`config.mk`:
```
export PLATFORM = asap7
export DESIGN_NAME = dmem_arbiter
export DESIGN_NICKNAME = d
export VERILOG_FILES = /design/src/rtl/dmem_arbiter.sv
export SDC_FILE = /design/constraint.sdc
export NUM_CORES = 1
export LEC_CHECK = 0
export BUFFER_PORTS_ARGS = -buffer_cell BUFx2_ASAP7_75t_R
export CORE_UTILIZATION = 40
export CORNER = WC
export DETAILED_ROUTE_END_ITERATION = 10
export PLACE_DENSITY = 0.68
export SKIP_CTS_REPAIR_TIMING = 1
export SLEW_MARGIN = 20
export SYNTH_ARGS = -nofsm -noshare
export SYNTH_HDL_FRONTEND = slang
export SYNTH_SLANG_ARGS = --single-unit
```
`constraint.sdc`:
```
# times in ps, capacitances in fF
create_clock -name clk -period 1080 [get_ports clk]
set_clock_uncertainty 15 [all_clocks]
set_input_delay 162 -clock clk [delete_from_list [all_inputs] [get_ports clk]]
set_output_delay 162 -clock clk [all_outputs]
set_load 0.5 [all_outputs]
```
`src/rtl/dmem_arbiter.sv`:
```
// Two-master data-memory arbiter (round-robin or fixed m0 priority); partial-byte writes use read-modify-write.
// Ack 2 cycles after req is sampled in IDLE (3 for partial writes); req is held by the master until its ack.
module dmem_arbiter #(
  parameter bit PRIO_FIXED = 1'b0
) (
  input  logic        clk,
  input  logic        rst_n,
  input  logic        m0_req,
  input  logic        m0_we,
  input  logic [31:0] m0_addr,
  input  logic [31:0] m0_wdata,
  input  logic [3:0]  m0_be,
  output logic        m0_ack,
  output logic [31:0] m0_rdata,
  input  logic        m1_req,
  input  logic        m1_we,
  input  logic [31:0] m1_addr,
  input  logic [31:0] m1_wdata,
  input  logic [3:0]  m1_be,
  output logic        m1_ack,
  output logic [31:0] m1_rdata,
  output logic [31:0] mem_addr,
  output logic [31:0] mem_wdata,
  output logic        mem_we,
  input  logic [31:0] mem_rdata
);

  typedef enum logic [1:0] {IDLE, ACCESS, MERGE, RESP} state_t;

  state_t      state, state_nxt;
  logic        rr, rr_d;
  logic        win, win_d;
  logic        lat_we, lat_we_d;
  logic [3:0]  lat_be, lat_be_d;
  logic [31:0] lat_wdata, lat_wdata_d;
  logic [31:0] addr_d, wdata_d, rdata0_d, rdata1_d;
  logic        we_d, mem_we_q, ack0_d, ack1_d;
  logic        sel, sel_we, partial;
  logic [31:0] sel_addr, sel_wdata, merged;
  logic [3:0]  sel_be;

  // Winner select: sel = 1 means m1; a lone requester wins regardless of rr.
  always_comb begin
    if (m0_req && m1_req) sel = PRIO_FIXED ? 1'b0 : rr;
    else                  sel = m1_req;
    sel_we    = sel ? m1_we    : m0_we;
    sel_addr  = sel ? m1_addr  : m0_addr;
    sel_wdata = sel ? m1_wdata : m0_wdata;
    sel_be    = sel ? m1_be    : m0_be;
    partial   = lat_we && (lat_be != 4'h0) && (lat_be != 4'hF);
    merged    = '0;
    for (int i = 0; i < 4; i++)
      merged[8*i +: 8] = lat_be[i] ? lat_wdata[8*i +: 8] : mem_rdata[8*i +: 8];
  end

  always_ff @(posedge clk) begin
    if (!rst_n) state <= IDLE;
    else        state <= state_nxt;
  end

  always_comb begin
    state_nxt = state;
    case (state)
      IDLE:    if (m0_req || m1_req) state_nxt = ACCESS;
      ACCESS:  state_nxt = partial ? MERGE : RESP;
      MERGE:   state_nxt = RESP;
      default: state_nxt = IDLE;
    endcase
  end

  // Next values of the registered outputs, aligned to the state being entered.
  always_comb begin
    rr_d        = rr;
    win_d       = win;
    lat_we_d    = lat_we;
    lat_be_d    = lat_be;
    lat_wdata_d = lat_wdata;
    addr_d      = mem_addr;
    wdata_d     = mem_wdata;
    we_d        = 1'b0;
    rdata0_d    = m0_rdata;
    rdata1_d    = m1_rdata;
    case (state)
      IDLE: begin
        if (m0_req || m1_req) begin
          win_d       = sel;
          rr_d        = ~sel;
          lat_we_d    = sel_we;
          lat_be_d    = sel_be;
          lat_wdata_d = sel_wdata;
          addr_d      = {sel_addr[31:2], 2'b00};
          wdata_d     = sel_wdata;
          we_d        = sel_we && (sel_be == 4'hF);
        end
      end
      ACCESS: begin
        if (!lat_we) begin
          if (win) rdata1_d = mem_rdata;
          else     rdata0_d = mem_rdata;
        end else if (partial) begin
          we_d    = 1'b1;
          wdata_d = merged;
        end
      end
      default: ;
    endcase
    ack0_d = (state_nxt == RESP) && !win;
    ack1_d = (state_nxt == RESP) &&  win;
  end

  always_ff @(posedge clk) begin
    if (!rst_n) begin
      rr        <= 1'b0;
      win       <= 1'b0;
      lat_we    <= 1'b0;
      lat_be    <= 4'h0;
      lat_wdata <= '0;
      mem_addr  <= '0;
      mem_wdata <= '0;
      mem_we_q  <= 1'b0;
      m0_ack    <= 1'b0;
      m1_ack    <= 1'b0;
      m0_rdata  <= '0;
      m1_rdata  <= '0;
    end else begin
      rr        <= rr_d;
      win       <= win_d;
      lat_we    <= lat_we_d;
      lat_be    <= lat_be_d;
      lat_wdata <= lat_wdata_d;
      mem_addr  <= addr_d;
      mem_wdata <= wdata_d;
      mem_we_q  <= we_d;
      m0_ack    <= ack0_d;
      m1_ack    <= ack1_d;
      m0_rdata  <= rdata0_d;
      m1_rdata  <= rdata1_d;
    end
  end

  // Reset asserted during a write cycle must keep that write out of memory at the same edge.
  assign mem_we = mem_we_q & rst_n;

endmodule

```
==> run summary, run 1 <==
After synthesis, the most frequently instantiated cells are BUFx2_ASAP7_75t_R, DFFHQNx1_ASAP7_75t_R, OA211x2_ASAP7_75t_R, INVx1_ASAP7_75t_R, NAND2x1_ASAP7_75t_R. The effective utilization at floorplan came out at between 40 and 50%. After Yosys synthesis, and, or, nand and nor cells account for 20.1% of the synthesized area. By area, the combinational part of the netlist is dominated by compound AO/OA/AOI/OAI gates. The routability congestion estimate is 0.603.

The maximum clock frequency is 1690 MHz. STA classifies the critical path startpoint as a flip-flop. The hold violation total from the final report was 0. The worst voltage drop across the vdd grid came out at 0.00132 V. The worst path buffer plus inverter count came out at 1. The clock latency on the worst-skew pair is 128 ps. The M4 wire length came out at 495 um. The area growth from synthesis to layout came out at 14.2%. Ranked by total cell area, the synthesized netlist is headed by DFFHQNx1_ASAP7_75t_R, OA211x2_ASAP7_75t_R, BUFx2_ASAP7_75t_R. The max-slew violation count came to 0. Setup repair after global routing left no endpoint under its margin.

The slowest stage cell on the critical path is AND2x2_ASAP7_75t_R. The synthesized design contains 170 register bits. The H-tree was split into 4 levels. CTS placed an instance of BUFx4_ASAP7_75t_R at the clock tree root. The xor/xnor share of the synthesized area came out at 0%. The final cell count without fillers is approximately 1400. The floorplan step set the die height to 20.1 um. The sequential fraction of the synthesis area came out at 37.9%. The largest total area in the synthesized netlist belongs to DFFHQNx1_ASAP7_75t_R. The core region is 321 um^2. The TritonCTS sink count came out at 170. Input and output buffers added on the ports amount to 298.

The detail-routed net length per standard cell is 2.41 um. The length of routed M3 wiring came out at between 1 and 1.5 mm. Counting flops with an async set or reset pin after synthesis yields a share of 0%.

The maximum number of pins on one net before global-route repair came out at 136. The proportion of layout cells with a drive suffix above 1 came out at about half. TritonCTS built the clock tree. In this run the worst path has a maximum fanout of 40. In this run the deepest clock path goes through 2 buffers. In the routed layout, each cell is associated on average with a via count of 7.28. The routed layout has 10108 vias. The die area came out at 403 um^2. The length of the first detailed-routing pass in iterations is 4. After Yosys synthesis, full adders, half adders and majority gates account for 0% of the synthesized area. The overall die width is 20.1 um. The total of warnings raised by yosys came out at 1.

By instance count, the leading cell after synthesis is BUFx2_ASAP7_75t_R. The run finished with clean final reports. The number of distinct standard cells referenced by the synthesized netlist is 30.

The headroom to the max-slew limit came out at between 10% and 20%. The kind of cell with the highest combined delay along the critical path is simple AND/OR/NAND/NOR gates. After clock tree synthesis, the clock-pin slew on the worst setup and hold paths is 28 ps.

The data arrival time of the critical path is 680 ps. The wire length the detailed router placed on M2 came out at 1.23 mm. The prevailing post-synth register cell is DFFHQNx1_ASAP7_75t_R. The gate count after technology mapping came out at 1112.

STA classifies the critical path endpoint as a flip-flop. The transition time of the tightest slew-check pin is 273 ps. The net count of the finished layout is 1419.

In this run the count of I/O pins placed on the die edge is 305. The power per cell area is 4550 nW/um^2. In this run the worst hold path is classified as input pin to flip-flop. The average instance in the mapped netlist occupies 0.118 um^2. The DRC violation count after routing came out at 0. Counting tap cells, the placed design contains a total of 1354 instances. In this run, the number of DRC markers left after iteration 0 of detailed routing was 271.

The leakage component of the power came out at 1.91 uW. The setup TNS is 0 ps. Max-cap violations in this run came to 0. The final worst setup slack came out at 490 ps. The total CTS buffers came out at 17. The setup path with the least slack is of type flip-flop to flip-flop. The overall power after layout came out at 680 uW.

For this run, the total global-route usage over all layers was measured as 9.75%. Once detailed placement completed, the half-perimeter wirelength came to 2.36 mm. After global routing the overflow that remains totals 0. The fraction of the cycle the final worst path needs came out at 54.6%. Data on the critical path is required at its endpoint by 1170 ps. The worst setup slack after placement came out at 392 ps. The share of the synthesized area in compound gates (AO/OA/AOI/OAI) is 25.5%. The maximum cell stage delay along the critical path is 103 ps. The number of rows created at floorplan is 66.

The final setup violation count came out at 0. After detailed routing, the total wire length is 3.34 mm. The final critical delay including setup and external delays is slightly below 600 ps. The count of nets left with antenna violations once routing finished came out at 0. The top-area cell type share of the netlist area came out at 37.9%. The area of the mapped netlist is 131 um^2. The top routing layer in use is M5. The via count of the first global-routing pass is a little over 9000.

Traced cell by cell, the critical path runs through NAND2x2, NAND2x1, BUFx5, AND2x2, AO32x1, OA21x2. The repair_antennas step left the layout with diodes totalling 0. The wire length of the first global-routing pass came out at 4.93 mm.
==> report_power, final <==
group / internal (uW) / switching [uW] / total (uW)
sequential: 229 / 26.1 / 256
combinational: 152 / 135 / 289
clock: 75.4 / 59.4 / 135
==> worst paths after layout <==
| kind | startpoint | endpoint | slack [ps] | cells past startpoint |
|---|---|---|---|---|
| worst min register to register | win | m0_ack | 78 | 1 |
| worst max register to register | rr | mem_addr[10] | 490 | 6 |
| worst min-delay path | mem_rdata[5] | m0_rdata[5] | 72 | 2 |
| worst max-delay path | rr | mem_addr[10] | 490 | 6 |
==> through the flow <==
step,area (um^2),hold slack (ps),utilization (%)
5_1_grt,149,62.9,46.5
3_3_place_gp,142,85.0,44.2
6_report,149,71.6,46.5
4_1_cts,148,67.7,46.1
3_5_place_dp,142,84.7,44.3
2_1_floorplan,131,80.0,-
==> cells in the final DEF, fill, tap and decap left out, types with 2 or more instances in the layout <==
master	instances
NOR2x1_ASAP7_75t_R	24
AO222x2_ASAP7_75t_R	9
AND3x1_ASAP7_75t_R	51
BUFx10_ASAP7_75t_R	19
BUFx5_ASAP7_75t_R	5
AND5x1_ASAP7_75t_R	2
TIELOx1_ASAP7_75t_R	2
AO21x2_ASAP7_75t_R	21
BUFx24_ASAP7_75t_R	3
INVx1_ASAP7_75t_R	136
OR2x2_ASAP7_75t_R	24
BUFx2_ASAP7_75t_R	303
OA21x2_ASAP7_75t_R	25
DFFHQNx1_ASAP7_75t_R	170
INVx5_ASAP7_75t_R	3
INVx2_ASAP7_75t_R	2
AND2x2_ASAP7_75t_R	49
AO21x1_ASAP7_75t_R	78
BUFx6f_ASAP7_75t_R	2
BUFx4f_ASAP7_75t_R	2
OR3x1_ASAP7_75t_R	2
AO32x1_ASAP7_75t_R	21
OA211x2_ASAP7_75t_R	146
OAI21x1_ASAP7_75t_R	2
OR4x1_ASAP7_75t_R	12
NAND2x1_ASAP7_75t_R	131
INVx6_ASAP7_75t_R	2
==> logic make-up (layout without fill, tap and decap cells) <==
family	count (synthesis)	in the layout
other	1	2
buffers and inverters	338	482
AOI/OAI and AO/OA	306	306
DFF	170	170
and+or+nand+nor	297	297
==> layer usage <==
metal,vias up,GRT usage (%)
M3,787,17.5
M4,141,5.85
M5,0,3.32
M6,0,0
M7,-,0
M2,5301,21.5
M1,3879,-
==> sequential cells by signal, indices dropped and copies added, names as in the netlist <==
name / flops
lat_be: 4
lat_wdata: 32
lat_we: 1
m0_ack: 1
m0_rdata: 32
m1_ack: 1
m1_rdata: 32
mem_addr: 30
mem_wdata: 32
mem_we_q: 1
rr: 1
state: 2
win: 1
==> final cells by class <==
| type | instances | area [um^2] |
|---|---|---|
| clock inverter | 8 | 1.28 |
| clock buffer | 23 | 4.71 |
| inverter | 138 | 6.07 |
| tap | 132 | 3.85 |
| multi-input combinational | 603 | 59.7 |
| timing repair buffer | 313 | 24.1 |
| sequential | 170 | 49.6 |
| tie | 2 | 0.0875 |
| fill | 1691 | 172 |
(Power assumes the default switching activity.)
==> inputs of run 2 (changes only) <==
ABC_AREA = 1   (was default)
PLACE_DENSITY = 0.71   (was 0.68)
clock period = 490 ps   (was 1080 ps; I/O delays follow)
==> run summary, run 2 <==
The net count of the finished layout is 1674 (+18%). The post-route standard cell area excluding fillers is 169 um^2 (+13%). The share of synthesized registers carrying an async set or reset is 0% (unchanged). The clock latency on the worst-skew pair came out at 128 ps (about the same).

The max-slew violation count came out at 0 (unchanged). The area taken by multi-input logic gates came to 61.8 um^2 (+3.5%). The required time reported for the critical path endpoint is 591 ps (-579 ps). The die extent in y is 20.1 um (about the same).

The final setup violation count came out at 0 (unchanged). The proportion of layout cells with a drive suffix above 1 came to 43.7% (-5.9 points). The data arrival time of the critical path is 564 ps (-116 ps). The maximum fanout encountered on the critical timing path came out at 33 (-18%). The headroom to the max-slew limit is 26.8% (+12 points).

The total of max-cap violations is 0 (unchanged). The wire length of the first global-routing pass came to 4.66 mm (-5.4%). The worst setup path category is flip-flop to flip-flop.

The worst hold slack across all endpoints is 4.84 ps (-66.8 ps). The HPWL after detailed placement came to 2.31 mm (-2.1%). In the layout the commonest cells are BUFx2_ASAP7_75t_R, INVx1_ASAP7_75t_R, DFFHQNx1_ASAP7_75t_R. The DRC violation count after routing came out at 0 (unchanged). The number of distinct standard cells referenced by the synthesized netlist is 23 (-23%).

The fraction of the cycle the final worst path needs is 94.6% (+40 points). The run finished with clean final reports. The leakage component of the power came out at 2.02 uW (+6.0%).

The length of the first detailed-routing pass in iterations was 4 (unchanged). The starting DRC count in detailed routing came to 193 (-29%). The per-instance average area after synthesis is 0.119 um^2 (+1.6%). The H-tree level count came out at 4 (unchanged). The area of the mapped netlist came out at 131 um^2 (about the same). The prevailing post-synth register cell is DFFHQNx1_ASAP7_75t_R. Leaving out fill and tap cells, the most frequent cell in the layout is BUFx2_ASAP7_75t_R. The hold violation total from the final report came out at 0 (unchanged). The maximum clock frequency came out at 2160 MHz (+27%).

Ranked by total cell area, the synthesized netlist is headed by DFFHQNx1_ASAP7_75t_R, OAI21x1_ASAP7_75t_R, AOI21x1_ASAP7_75t_R. The die area is 403 um^2 (about the same). The most common cell in the synthesized netlist is INVx1_ASAP7_75t_R.

The via count normalized by instance count came out at 6.55 (-10%). The area taken by flip-flops and latches is 49.6 um^2 (unchanged). The power per cell area came out at 9220 nW/um^2 (+100%). The total of warnings raised by yosys was 1 (unchanged). The TritonCTS sink count came out at 170 (unchanged).

The diode insertion count for antenna repair is 0 (unchanged). The number of rows created at floorplan is 66 (unchanged). Relative to the synthesized area, the layout overhead comes to 29.1%.

The placeable core area is 321 um^2 (unchanged). The maximum number of pins on one net before global-route repair is 90 (-34%). The total routing usage reported by global routing is 9.03% (-0.72 points).

The wire length after detailed routing is 3.29 mm (-1.6%). The overall die width came out at 20.1 um (about the same). The setup TNS came out at 0 ps (unchanged). The startpoint type of the worst setup path is a flip-flop. The wire length the detailed router placed on M2 is 1.28 mm (+3.7%). The routability congestion estimate came to 0.562 (-6.7%). The detail-routed net length per standard cell came out at 2.00 um (-17%). The CTS clock-pin slew for the worst setup and hold paths is 30 ps (+2 ps). The final critical delay including setup and external delays is 463 ps (-127 ps). The worst hold path stage count is 5 (+3). The total cell area at the placement stage came out at 148 um^2 (+3.7%). The length of routed M3 wiring came to 1.46 mm (about the same). The sequential fraction of the synthesis area came out at 37.9% (about the same).

By count the netlist is led by INVx1_ASAP7_75t_R, DFFHQNx1_ASAP7_75t_R, BUFx2_ASAP7_75t_R, AO21x1_ASAP7_75t_R, OAI21x1_ASAP7_75t_R. The remaining antenna violation count after routing came out at 0 (unchanged). The gate count after technology mapping came out at 1094 (-1.6%). The depth of the most critical reg-to-reg path was 8 (+2). The M4 wire length is 357 um (-28%). The biggest area contributor in the post-synthesis netlist is DFFHQNx1_ASAP7_75t_R. The root buffer cell is BUFx4_ASAP7_75t_R.

The I/O pin count is 305 (unchanged). Routed signal wires occupy layers up through M5. The total CTS buffers came out at 17 (unchanged). The number of buffers added on ports came out at 298 (unchanged). The transition time of the tightest slew-check pin came to 234 ps (-39.0 ps). The maximum root-to-sink buffer count was 2 (unchanged). The register bit total from synthesis is 170 (unchanged). The worst voltage drop across the vdd grid came to 0.00348 V (+160%).

The clock tree from TritonCTS is built. The min-delay analysis places its worst path in the category input pin to flip-flop. The type of destination of the critical path is a flip-flop.

The top-area cell type share of the netlist area came out at 37.9% (about the same). The count of filler cells inserted in the layout came to 1626 (-3.8%). The effective utilization at floorplan is 40.7% (about the same). The total congestion overflow came out at 0 (unchanged). The number of vias after detailed routing came out at 10773 (+6.6%). Setup repair after global routing left no endpoint under its margin. The via count of the first global-routing pass came to 8961 (-1.2%).
==> run 2: cell count changes after synthesis, sizes merged, moves of 9 or more <==
cell,delta
AOI21,+79
OA211,-82
AND2,-42
NAND2,-49
AO32,-21
NOR2,+50
OAI21,+99
AO22,+21
BUF,-56
INV,+44
AO222,-9
OR2,-24
AND3,-27
OR4,-12
==> run 2: final timing paths <==
| path | startpoint | slack, ps | endpoint |
|---|---|---|---|
| worst max-delay path | state[1] | 27 | mem_wdata[5] |
| worst max register to register | state[1] | 27 | mem_wdata[5] |
| worst min-delay path | m1_be[2] | 5 | lat_be[2] |
| worst min register to register | mem_wdata[9] | 84 | mem_wdata[9] |
==> run 2: where the power goes <==
| part | switching [uW] | internal (uW) |
|---|---|---|
| Combinational | 390 | 315 |
| Clock | 136 | 148 |
| Sequential | 48.2 | 516 |
| Total | 575 | 979 |
==> run 2: routing by layer <==
| metal | vias up | global-route usage (%) |
|---|---|---|
| M1 | 4303 | - |
| M2 | 5583 | 21.2 |
| M3 | 722 | 15.2 |
| M4 | 165 | 4.38 |
| M5 | 0 | 3.98 |
| M6 | 0 | 0 |
| M7 | - | 0 |
==> run 2: area by class of cell <==
| cell class | instances | area share (%) |
|---|---|---|
| multi-input combinational | 597 | 36.6 |
| sequential | 170 | 29.4 |
| timing repair buffer | 530 | 23.3 |
| inverter | 182 | 4.79 |
| clock buffer | 19 | 2.38 |
| tap | 132 | 2.28 |
| clock inverter | 12 | 1.21 |
| tie | 2 | 0.0519 |
==> run 2: through the flow <==
step | utilization (%) | std cells | total power (uW) | setup slack (ps)
floorplan | - | 1095 | 1130 | 83.7
global placement | 45.9 | 1407 | 1240 | 58.2
detailed placement | 45.9 | 1407 | 1250 | 53.9
CTS | 47.8 | 1438 | 1520 | 45.6
global route | 52.5 | 1644 | 1620 | 10.8
finish | 52.5 | 1644 | 1560 | 26.6
==> run 2: cell families (layout without fill, tap and decap cells) <==
logic type	Yosys count	in the layout	synth area share (%)
other	1	2	0.0335
AO/OA/AOI/OAI	402	402	33.8
flip-flops	170	170	37.9
buffers and inverters	326	743	14.8
AND/OR/NAND/NOR	195	195	13.4
==> run 2: critical path, stage by stage, from the launching register on <==
cell and delay, ps:
DFFHQNx1_ASAP7_75t_R 102, INVx2_ASAP7_75t_R 29, NOR2x2_ASAP7_75t_R 32, INVx3_ASAP7_75t_R 99
AOI21x1_ASAP7_75t_R 51, OAI21x1_ASAP7_75t_R 26, OAI21x1_ASAP7_75t_R 25, NOR2x1_ASAP7_75t_R 24
NOR2x1_ASAP7_75t_R 21
==> inputs of run 3 (changes only) <==
clock period = 370 ps   (was 490 ps; I/O delays follow)
==> run summary, run 3 (same netlist as run 2, synthesis figures left out) <==
The starting DRC count in detailed routing came out at 194 (+0.52%). The net count of the finished layout came to 1837 (+9.7%). The wire length of the first global-routing pass came to 4.71 mm (+1.1%).

The type of destination of the critical path is a flip-flop. The wire length after detailed routing came to 3.74 mm (+14%). The transition time of the tightest slew-check pin came to 195 ps (-38.7 ps). The routability congestion estimate is 0.564 (+0.32%). The via count normalized by instance count is 6.47 (-1.2%).

The core occupancy in the finished layout is 57.9% (+5.5 points). The maximum clock frequency was 2630 MHz (+22%). The final reports fail on negative setup slack. The critical path is of the flip-flop to flip-flop type. The maximum number of pins on one net before global-route repair is 65 (-28%).

The final worst setup slack came out at -10.8 ps (-37.4 ps). The diode insertion count for antenna repair is 0 (unchanged). The maximum fanout encountered on the critical timing path is 8 (-76%). The placeable core area is 321 um^2 (unchanged). The final setup violation count came to 30 (+30).

The DRC violation count after routing is 0 (unchanged). The worst hold slack across all endpoints came out at 0.655 ps (-4.18 ps). The clock tree from TritonCTS is built.

The total CTS buffers is 17 (unchanged). The detail-routed net length per standard cell was 2.07 um (+3.3%). The kind of path behind the tightest hold check is input pin to flip-flop.

The post-route standard cell area excluding fillers is 186 um^2 (+10%). The fraction of the cycle the final worst path needs came out at 103% (+8.3 points). The headroom to the max-slew limit is 38.9% (+12 points). The number of buffers added on ports was 298 (unchanged). The library cells used most frequently in the layout, excluding fill and tap cells, are BUFx2_ASAP7_75t_R, INVx1_ASAP7_75t_R, DFFHQNx1_ASAP7_75t_R. The hold violation total from the final report is 0 (unchanged). The total of max-cap violations is 0 (unchanged).

The effective utilization at floorplan came out at 40.7% (unchanged). The length of routed M3 wiring came out at 1.80 mm (+23%). The number of rows created at floorplan came to 66 (unchanged). The worst voltage drop across the vdd grid came out at 0.00524 V (+51%).

The H-tree level count came out at 4 (unchanged). The maximum root-to-sink buffer count came out at 2 (unchanged). The total congestion overflow came out at 0 (unchanged). The area growth from synthesis to layout came out at 42.5%. The final critical delay including setup and external delays is 381 ps (-82.6 ps). The die area was 403 um^2 (unchanged). The number of vias after detailed routing came out at 11703 (+8.6%). The TritonCTS sink count is 170 (unchanged). The remaining antenna violation count after routing is 0 (unchanged). The M4 wire length was 368 um (+3.1%).

The area taken by flip-flops and latches is 49.6 um^2 (unchanged). The max-slew violation count came to 0 (unchanged). The required time reported for the critical path endpoint came out at 460 ps (-131 ps). The most common cell after layout, fill and taps aside is BUFx2_ASAP7_75t_R.

Setup repair after global routing could not meet its margin everywhere. The length of the first detailed-routing pass in iterations is 4 (unchanged). The total cell area at the placement stage is 152 um^2 (+3.0%). The power per cell area is 12100 nW/um^2 (+32%). Signal routing reaches up to M5. The CTS clock-pin slew for the worst setup and hold paths came out at 26 ps (-3 ps). The HPWL after detailed placement came out at 2.39 mm (+3.6%).

The root buffer cell is BUFx4_ASAP7_75t_R. The clock latency on the worst-skew pair is 127 ps (-2 ps). The proportion of layout cells with a drive suffix above 1 came out at 50.1% (+6.5 points). The via count of the first global-routing pass came out at 9248 (+3.2%).

The data arrival time of the critical path came out at 470 ps (-94 ps). The leakage component of the power is 2.33 uW (+15%). The I/O pin count is 305 (unchanged). The run finished, with violations left. The die extent in y came out at 20.1 um (unchanged).

The startpoint type of the worst setup path is a flip-flop. The overall die width is 20.1 um (unchanged). The total routing usage reported by global routing was 9.20% (+0.17 points). The wire length the detailed router placed on M2 came out at 1.35 mm (+5.4%). The count of filler cells inserted in the layout is 1510 (-7.1%). The area taken by multi-input logic gates came to 62.5 um^2 (+1.2%).
## run 3: cell types whose count changed in the layout (fill, tap and decap cells not counted), sizes merged
cell	delta
BUF	+164
## run 3: area by class of cell
class,count,area share (%)
inverter,182,4.38
timing repair inverter,1,0.0470
clock buffer,21,2.50
timing repair buffer,692,29.7
clock inverter,11,1.05
sequential,170,26.6
tap,132,2.07
tie,2,0.0470
multi-input combinational,597,33.6
## run 3: final timing paths
kind | from | to | slack (ps) | cells after the start
setup / recovery | state[1] | mem_wdata[7] | -11 | 7
hold / removal | m0_addr[21] | mem_addr[21] | 0.7 | 5
setup reg to reg | state[1] | mem_wdata[7] | -11 | 7
hold reg to reg | mem_wdata[14] | mem_wdata[14] | 84 | 2
## run 3: worst max-delay path, cell delays in order (launching register included)
cell                  delay (ps)
DFFHQNx1_ASAP7_75t_R          96
NAND2x1_ASAP7_75t_R           46
NOR2x2_ASAP7_75t_R            37
AOI21x1_ASAP7_75t_R           36
BUFx6f_ASAP7_75t_R            43
BUFx10_ASAP7_75t_R            40
NOR2x1_ASAP7_75t_R            22
NOR2x1_ASAP7_75t_R            19
## run 3: where the power goes
part	total, uW	switching [uW]	internal (uW)
logic	1110	572	535
registers	748	63.6	684
clock network	403	179	224
## run 3: through the flow
step	setup WS (ps)	total power, uW	TNS (ps)	instances
floorplan	-16.5	1530	-1371	1095
global placement	-8.88	1690	-237	1451
detailed placement	-13.7	1700	-525	1451
CTS	-15.5	2090	-1108	1483
global route	-25.5	2340	-693	1808
finish	-10.8	2260	-127	1808
## run 3: routing by layer
metal	global-route usage, %	up-vias
M6	0	0
M5	4.15	0
M3	16.4	802
M2	20.2	6077
M4	4.76	194
M1	-	4630
M7	0	-
